### config.mk
export PLATFORM = asap7
export DESIGN_NAME = lock_cmd_arbiter
export DESIGN_NICKNAME = d
export VERILOG_FILES = /design/src/rtl/lock_cmd_arbiter.sv
export SDC_FILE = /design/constraint.sdc
export NUM_CORES = 1
export LEC_CHECK = 0
export BUFFER_PORTS_ARGS = -buffer_cell BUFx2_ASAP7_75t_R
export CAP_MARGIN = 20
export CORE_AREA = 2 2 36.3 36.5
export CORNER = BC
export DETAILED_ROUTE_END_ITERATION = 8
export DIE_AREA = 0 0 38.3 38.5
export REMOVE_ABC_BUFFERS = 1
export SLEW_MARGIN = 20
export SYNTH_ARGS = -nofsm -noshare
export SYNTH_HDL_FRONTEND = slang
export SYNTH_SLANG_ARGS = --single-unit
### constraint.sdc
# times in ps, capacitances in fF
create_clock -name clk -period 790 [get_ports clk]
set_input_delay 158 -clock clk [delete_from_list [all_inputs] [get_ports clk]]
set_output_delay 158 -clock clk [all_outputs]
set_load 5 [all_outputs]
### src/rtl/lock_cmd_arbiter.sv
// lock_cmd_arbiter
// Round-robin merge of per-accelerator lock/unlock command streams into a
// single registered AXI-Stream. Each output beat carries the source
// accelerator index in out_TID. The output register is reloaded in the same
// cycle it drains, so back-to-back beats flow without bubbles.
//
// Build option: define LOCK_ARB_FILTER_EN to discard granted words whose
// command type is neither lock nor unlock. A discarded word is still
// handshaken and still advances the round-robin pointer. drop_pulse goes
// high for one cycle after the discarded handshake. Without the macro every
// word is forwarded and drop_pulse is tied low.
module lock_cmd_arbiter #(
   parameter  int MAX_ACCS = 16,
   localparam int ACC_BITS = $clog2(MAX_ACCS)
) (
   input  logic                   clk,
   input  logic                   rstn,
   input  logic [64*MAX_ACCS-1:0] in_TDATA,
   input  logic [MAX_ACCS-1:0]    in_TVALID,
   output logic [MAX_ACCS-1:0]    in_TREADY,
   output logic [63:0]            out_TDATA,
   output logic                   out_TVALID,
   input  logic                   out_TREADY,
   output logic [ACC_BITS-1:0]    out_TID,
   output logic                   drop_pulse
);

   typedef enum logic {
      IDLE = 1'b0,
      FULL = 1'b1
   } state_t;

   state_t              state_reg, state_next;
   logic [ACC_BITS-1:0] last_grant_reg, last_grant_next;
   logic [63:0]         tdata_reg, tdata_next;
   logic [ACC_BITS-1:0] tid_reg, tid_next;

   // The input bus viewed as one 64-bit word per accelerator
   logic [63:0]         acc_word [MAX_ACCS];

   // Requesters strictly above the last grant have priority this round
   logic [MAX_ACCS-1:0] above_mask;
   logic [MAX_ACCS-1:0] req_hi;
   logic [ACC_BITS-1:0] hi_idx;
   logic                hi_any;
   logic [ACC_BITS-1:0] lo_idx;
   logic [ACC_BITS-1:0] winner;
   logic [63:0]         win_data;

   logic                any_valid;
   logic                can_load;
   logic                grant;
   logic                cmd_ok;
   logic                load;

   genvar gi;

   generate
      for (gi = 0; gi < MAX_ACCS; gi++) begin : g_acc
         assign acc_word[gi]   = in_TDATA[64*gi +: 64];
         assign above_mask[gi] = (ACC_BITS'(gi) > last_grant_reg);
         assign in_TREADY[gi]  = grant & (winner == ACC_BITS'(gi));
      end
   endgenerate

   assign req_hi = in_TVALID & above_mask;

   // Two lowest-index-first scans: one over requesters above last_grant,
   // one over all requesters (used when the scan has to wrap to 0)
   always_comb begin
      hi_idx = '0;
      hi_any = 1'b0;
      lo_idx = '0;
      for (int i = MAX_ACCS - 1; i >= 0; i--) begin
         if (req_hi[i]) begin
            hi_idx = ACC_BITS'(i);
            hi_any = 1'b1;
         end
         if (in_TVALID[i]) begin
            lo_idx = ACC_BITS'(i);
         end
      end
   end

   assign winner    = hi_any ? hi_idx : lo_idx;
   assign win_data  = acc_word[winner];
   assign any_valid = |in_TVALID;

   // The output register can accept a word when empty or when draining now.
   // Nothing is accepted while reset is held.
   assign can_load = (state_reg == IDLE) | ((state_reg == FULL) & out_TREADY);
   assign grant    = rstn & can_load & any_valid;

`ifdef LOCK_ARB_FILTER_EN
   localparam int CMD_TYPE_H = 7;
   localparam int CMD_TYPE_L = 0;
   localparam logic [CMD_TYPE_H-CMD_TYPE_L:0] CMD_LOCK_CODE   = 8'hAB;
   localparam logic [CMD_TYPE_H-CMD_TYPE_L:0] CMD_UNLOCK_CODE = 8'hCD;

   logic drop_reg;

   assign cmd_ok = (win_data[CMD_TYPE_H:CMD_TYPE_L] == CMD_LOCK_CODE) ||
                   (win_data[CMD_TYPE_H:CMD_TYPE_L] == CMD_UNLOCK_CODE);

   // Flag a handshaken-but-discarded word for exactly one cycle
   always_ff @(posedge clk) begin
      if (!rstn) begin
         drop_reg <= 1'b0;
      end else begin
         drop_reg <= grant & ~cmd_ok;
      end
   end

   assign drop_pulse = drop_reg;
`else
   assign cmd_ok     = 1'b1;
   assign drop_pulse = 1'b0;
`endif

   assign load = grant & cmd_ok;

   // Next-state logic: load the winner, or drain to IDLE when nothing is loaded
   always_comb begin
      state_next      = state_reg;
      last_grant_next = last_grant_reg;
      tdata_next      = tdata_reg;
      tid_next        = tid_reg;

      if (grant) begin
         last_grant_next = winner;
      end

      if (load) begin
         state_next = FULL;
         tdata_next = win_data;
         tid_next   = winner;
      end else if ((state_reg == FULL) && out_TREADY) begin
         state_next = IDLE;
      end
   end

   // State and output register; reset points last_grant at the top index so
   // acc 0 wins the first arbitration
   always_ff @(posedge clk) begin
      if (!rstn) begin
         state_reg      <= IDLE;
         last_grant_reg <= ACC_BITS'(MAX_ACCS - 1);
         tdata_reg      <= '0;
         tid_reg        <= '0;
      end else begin
         state_reg      <= state_next;
         last_grant_reg <= last_grant_next;
         tdata_reg      <= tdata_next;
         tid_reg        <= tid_next;
      end
   end

   assign out_TVALID = (state_reg == FULL);
   assign out_TDATA  = tdata_reg;
   assign out_TID    = tid_reg;

endmodule

==> impl_metrics.toml, run 1 <==
[run_status]
status = "completed"

[logic_synthesis]
synth-warning-count = 1
yosysSeqAreaShare_pct = 9.40
yosysUniqueCellTypes = 35
synthesis.area_um2 = 226
yosysTopAreaCellShare_pct = 21.8
yosys.area.top_type = "AO221x1"
postSynthAreaPerCell_um2 = 0.108
synth_area_leaders = "AO221x1, AND3x1, AO21x1"
syn_inst = 2089
synth_seq_cells = 73

[clock_tree]
root_buffer = "BUFx8"
cts_buffers = 9
clockBufferDepth = 2
insertion_delay_ps = 47
clock_sinks = 73
postCtsSetupBuffers = 0
clk_pin_slew_ps = 13
cts_tree = "done"
htreeDepth = 3
postCtsHoldBufs = 0
ctsResizeCount = 0

[layout]
final_cell_area_um2 = 302
n_antenna_cell = 0
largest_reg_flops = 64
layout-drive-gt1-share_pct = 55.2
finalNetCount = 4002
area_growth_pct = 33.5
final_cell_mix = "BUFx2, AND3x1, AO221x1"
final_common_cell = "BUFx2"

[sta]
setup_viol = 0
grt_setup_unrepaired = "no"
hold_viol_final = 0
fmax_ghz = 1.61
fin_setup_tns_ps = 0
fin_skew_ps = 2.51
relSlewSlack_pct = 12.2
finalCritPeriodShare_pct = 78.4
drv_slew = 0
worst_slew_pin_slew_ps = 281
min_period_ps = 620

[die]
core.rowCount = 127
core-area_um2 = 1170
ios = 1129
die-height_um = 38.5
start_util_pct = 19.3
die_width_um = 38.3
die_area_um2 = 1470

[detailed_routing]
drcViolationCount = 0
wl_m4_mm = 3.28
vias = 30800
wirelength_mm = 16.6
route.m3.wl_mm = 6.52
post_drt_via_cell_ratio = 9.37
wl_m2_mm = 4.96
final_antenna_net_count = 0
drt_iter0_markers = 1347
routedWlPerCell_um = 5.05
first_pass_iters = 5

[placement]
io_buffers = 1127
post_dp_cell_area_um2 = 299
dp_hpwl_mm = 13.0
globalplace.congestion = 0.625

[critical_path]
path_buf_inv = 3
reg2reg_depth = 10
crit_path_top_delay_cell = "NAND2x2"
path_class = "primary input to output port"
reg2reg_slack_ps = 249
crit_path_start_kind = "primary input"
reg2reg_to = "out_TDATA[27]$_SDFFE_PN0P_"
worstReg2RegStart = "last_grant_reg[3]$_SDFFE_PN1P_"
path_cells = "BUFx2 -> OA31x2 -> OA22x2 -> OA31x2 -> OA211x2 -> OAI22x1 -> NAND2x2 -> BUFx3 -> AND3x1 -> BUFx2"
required_ps = 632
crit_fanout = 32
cp.arrival_ps = 462
cp_top_family = "compound AO/OA/AOI/OAI gates"
end_kind = "output port"
max_stage_delay_ps = 56

[min_path]
hold_path_class = "register to register"
hold_end = "out_TVALID$_SDFFE_PN0P_"
worstHoldPathCells = 2
hp-start = "out_TVALID$_SDFFE_PN0P_"

[global_route]
grt-ovfl-total = 0
grt_pass1_vias = 26100
grt_start_max_net_pins = 91
grt_usage_pct = 12.6
grt_pass1_wl_mm = 21.4

[run]
drv_cap = 0
[logic make-up after synthesis]
logic type	Yosys count	synth area share, %
other cells	1	0.0193
flops	73	9.40
buf+inv	406	12.6
simple gates	569	22.2
compound gates	1040	55.8
[cells in the mapped netlist, drive strengths merged]
cell	instances
BUF	327
OA22	104
AO22	16
OA21	96
DFFHQN	73
AO211	1
AO31	2
AO221	338
AND3	445
NOR2	12
NOR3	1
NAND2	16
AND4	16
OAI22	1
AOI211	3
OR4	3
OA211	188
AOI21	6
AO21	261
OR3	49
AO32	10
OAI21	8
AOI22	3
AND2	16
OA31	2
OR2	11
TIELO	1
OA221	1
INV	79
[layout make-up]
cell class	count	area, um^2
Timing Repair Buffer	1186	88.7
Multi-Input combinational cell	1609	177
Sequential cell	73	21.3
Clock inverter	3	0.262
Clock buffer	13	2.11
Inverter	79	3.46
Tap cell	318	9.27
Tie cell	1	0.0437
Fill cell	5640	872
[tightest hold or removal path, stage by stage, from the launching register on]
cell and delay (ps):
DFFHQNx1 41, NOR2x1 10, OA21x2 16
[routing by layer]
layer / up-vias / part of all wire [%] / global-route usage, %
M1: 10200 / - / -
M2: 15600 / 30 / 24.1
M3: 4037 / 39 / 21.6
M4: 883 / 20 / 9.41
M5: 4 / 11 / 7.66
M6: 6 / 0.072 / 0.0906
M7: - / 0.024 / 0
[stage by stage]
step	utilization [%]	hold WS, ps	std cells	worst slack (ps)
2_1_floorplan	-	52.4	1762	-287
3_3_place_gp	25.4	54.2	3262	169
3_5_place_dp	25.4	54.5	3262	168
4_1_cts	25.6	55.1	3278	167
5_1_grt	25.7	56.7	3282	157
6_report	25.7	55.1	3282	170
[worst max path at each step]
| stage | depth (start not counted) | startpoint | to | slack (ps) |
|---|---|---|---|---|
| floorplan | 7 | in_TVALID[10] | in_TREADY[10] | -287 |
| global placement | 10 | in_TVALID[11] | in_TREADY[7] | 169 |
| detailed placement | 10 | in_TVALID[11] | in_TREADY[7] | 168 |
| CTS | 10 | in_TVALID[11] | in_TREADY[7] | 167 |
| global route | 10 | in_TVALID[11] | in_TREADY[7] | 157 |
| finish | 10 | in_TVALID[11] | in_TREADY[7] | 170 |
Power of run 1 is left out: the tool's default activity adds up to more than one toggle a clock period on the data nets, which glitch-free logic cannot reach.
==> run 2, diff against run 1 <==
- CORE_AREA: 2 2 36.3 36.5 -> 2 2 36.7 36.9
- DIE_AREA: 0 0 38.3 38.5 -> 0 0 38.7 38.9
- clock period: 790 -> 590 ps (I/O delays scaled with it)
==> impl_metrics.toml, run 2 (synthesis gave the netlist of run 1 again) <==
[layout]
final_cell_mix = "BUFx2, AND3x1, AO221x1"
finalNetCount = 4033
layout.cells.non_filler = 3315
fillCellCount = 5840
largest_reg_flops = 64
area_growth_pct = 35.2
final_common_cell = "BUFx2"
layout-drive-gt1-share_pct = 55.6
n_antenna_cell = 0

[detailed_routing]
post_drt_via_cell_ratio = 9.31
first_pass_iters = 5
wl_m4_mm = 3.44
routedWlPerCell_um = 5.12
drcViolationCount = 0
drt_iter0_markers = 1557
top_layer_used = "M7"
wirelength_mm = 17.0
route.m3.wl_mm = 6.55
wl_m2_mm = 5.14
final_antenna_net_count = 0
vias = 30900

[sta]
min_period_ps = 518
fmax_ghz = 1.93
relSlewSlack_pct = 28.2
setup_viol = 0
fin_skew_ps = 3.85
hold_viol_final = 0
grt_setup_unrepaired = "no"
finalCritPeriodShare_pct = 87.9
drv_slew = 0
worst_slew_pin_slew_ps = 230

[min_path]
hp-start = "out_TDATA[2]$_SDFFE_PN0P_"
hold_path_class = "register to register"

[clock_tree]
insertion_delay_ps = 48
root_buffer = "BUFx8"
clk_pin_slew_ps = 14
cts_tree = "done"
htreeDepth = 3
clockBufferDepth = 2
postCtsSetupBuffers = 0
clock_sinks = 73
ctsResizeCount = 0
postCtsHoldBufs = 0
cts_buffers = 9

[critical_path]
crit_path_start_kind = "register"
end_kind = "output port"
crit_fanout = 27
worstReg2RegStart = "last_grant_reg[3]$_SDFFE_PN1P_"
cp.arrival_ps = 400
path_class = "register to output port"
crit_start = "last_grant_reg[3]$_SDFFE_PN1P_"
required_ps = 472

[global_route]
grt_start_max_net_pins = 102
grt_usage_pct = 12.7
grt_pass1_wl_mm = 21.8
grt-ovfl-total = 0
grt_pass1_vias = 26600

[run_status]
status = "completed"

[run]
drv_cap = 0

[die]
core.rowCount = 128
ios = 1129
die-height_um = 38.9
die_area_um2 = 1510
core-area_um2 = 1200
die_width_um = 38.7
start_util_pct = 18.9

[placement]
dp_cells = 3297
dp_hpwl_mm = 13.4
globalplace.congestion = 0.639
io_buffers = 1127
-- run 2: changes by cell type in the layout (fill, tap and decap cells not counted) --
| cell | change |
|---|---|
| BUFx2 | -1 |
| INVx6 | -1 |
| BUFx6f | +14 |
| BUFx24 | +2 |
| BUFx4f | -1 |
| BUFx16f | -1 |
| BUFx3 | +18 |
-- run 2: cell type report --
type	instances	area, um^2	area share (%)
Clock buffer	13	2.80	0.914
Clock inverter	2	0.146	0.0476
Inverter	79	3.46	1.13
Multi-Input combinational cell	1609	177	57.8
Sequential cell	73	21.3	6.95
Tap cell	321	9.36	3.06
Tie cell	1	0.0437	0.0143
Timing Repair Buffer	1217	92.0	30.0
-- run 2: per-stage QoR --
step / setup TNS, ps / hold WS (ps) / worst slack, ps / utilization, % / instance area [um^2]
after floorplan: -26631 / 52.4 / -407 / - / 201
after global placement: 0 / 54.6 / 92.0 / 25.3 / 302
after detailed placement: 0 / 54.6 / 89.9 / 25.3 / 302
after CTS: 0 / 55.3 / 61.9 / 25.5 / 305
after global routing: 0 / 56.1 / 50.6 / 25.6 / 306
final: 0 / 56.0 / 71.5 / 25.6 / 306
-- run 2: final timing paths --
kind | cells past startpoint | end | slack [ps]
worst max register to register | 10 | out_TDATA[52]$_SDFFE_PN0P_ | 107
worst min register to register | 3 | out_TDATA[2]$_SDFFE_PN0P_ | 56
worst min-delay path | 3 | out_TDATA[2]$_SDFFE_PN0P_ | 56
worst max-delay path | 7 | in_TREADY[11] | 72
-- run 2: worst max-delay path, stage by stage, from the launching register on --
cell and delay, ps:
DFFHQNx1 89, NAND2x1 42, AOI21x1 18, OR4x1 31, OR4x2 49, NAND2x2 50
AND4x1 31, BUFx2 20
-- run 2: routing by layer --
metal | GRT usage [%] | vias to the layer above
M1 | - | 10300
M2 | 24.5 | 15800
M5 | 7.80 | 10
M3 | 21.0 | 3963
M4 | 9.96 | 865
M7 | 0.0915 | -
M6 | 0.114 | 8
Power of run 2 is left out for the same reason.
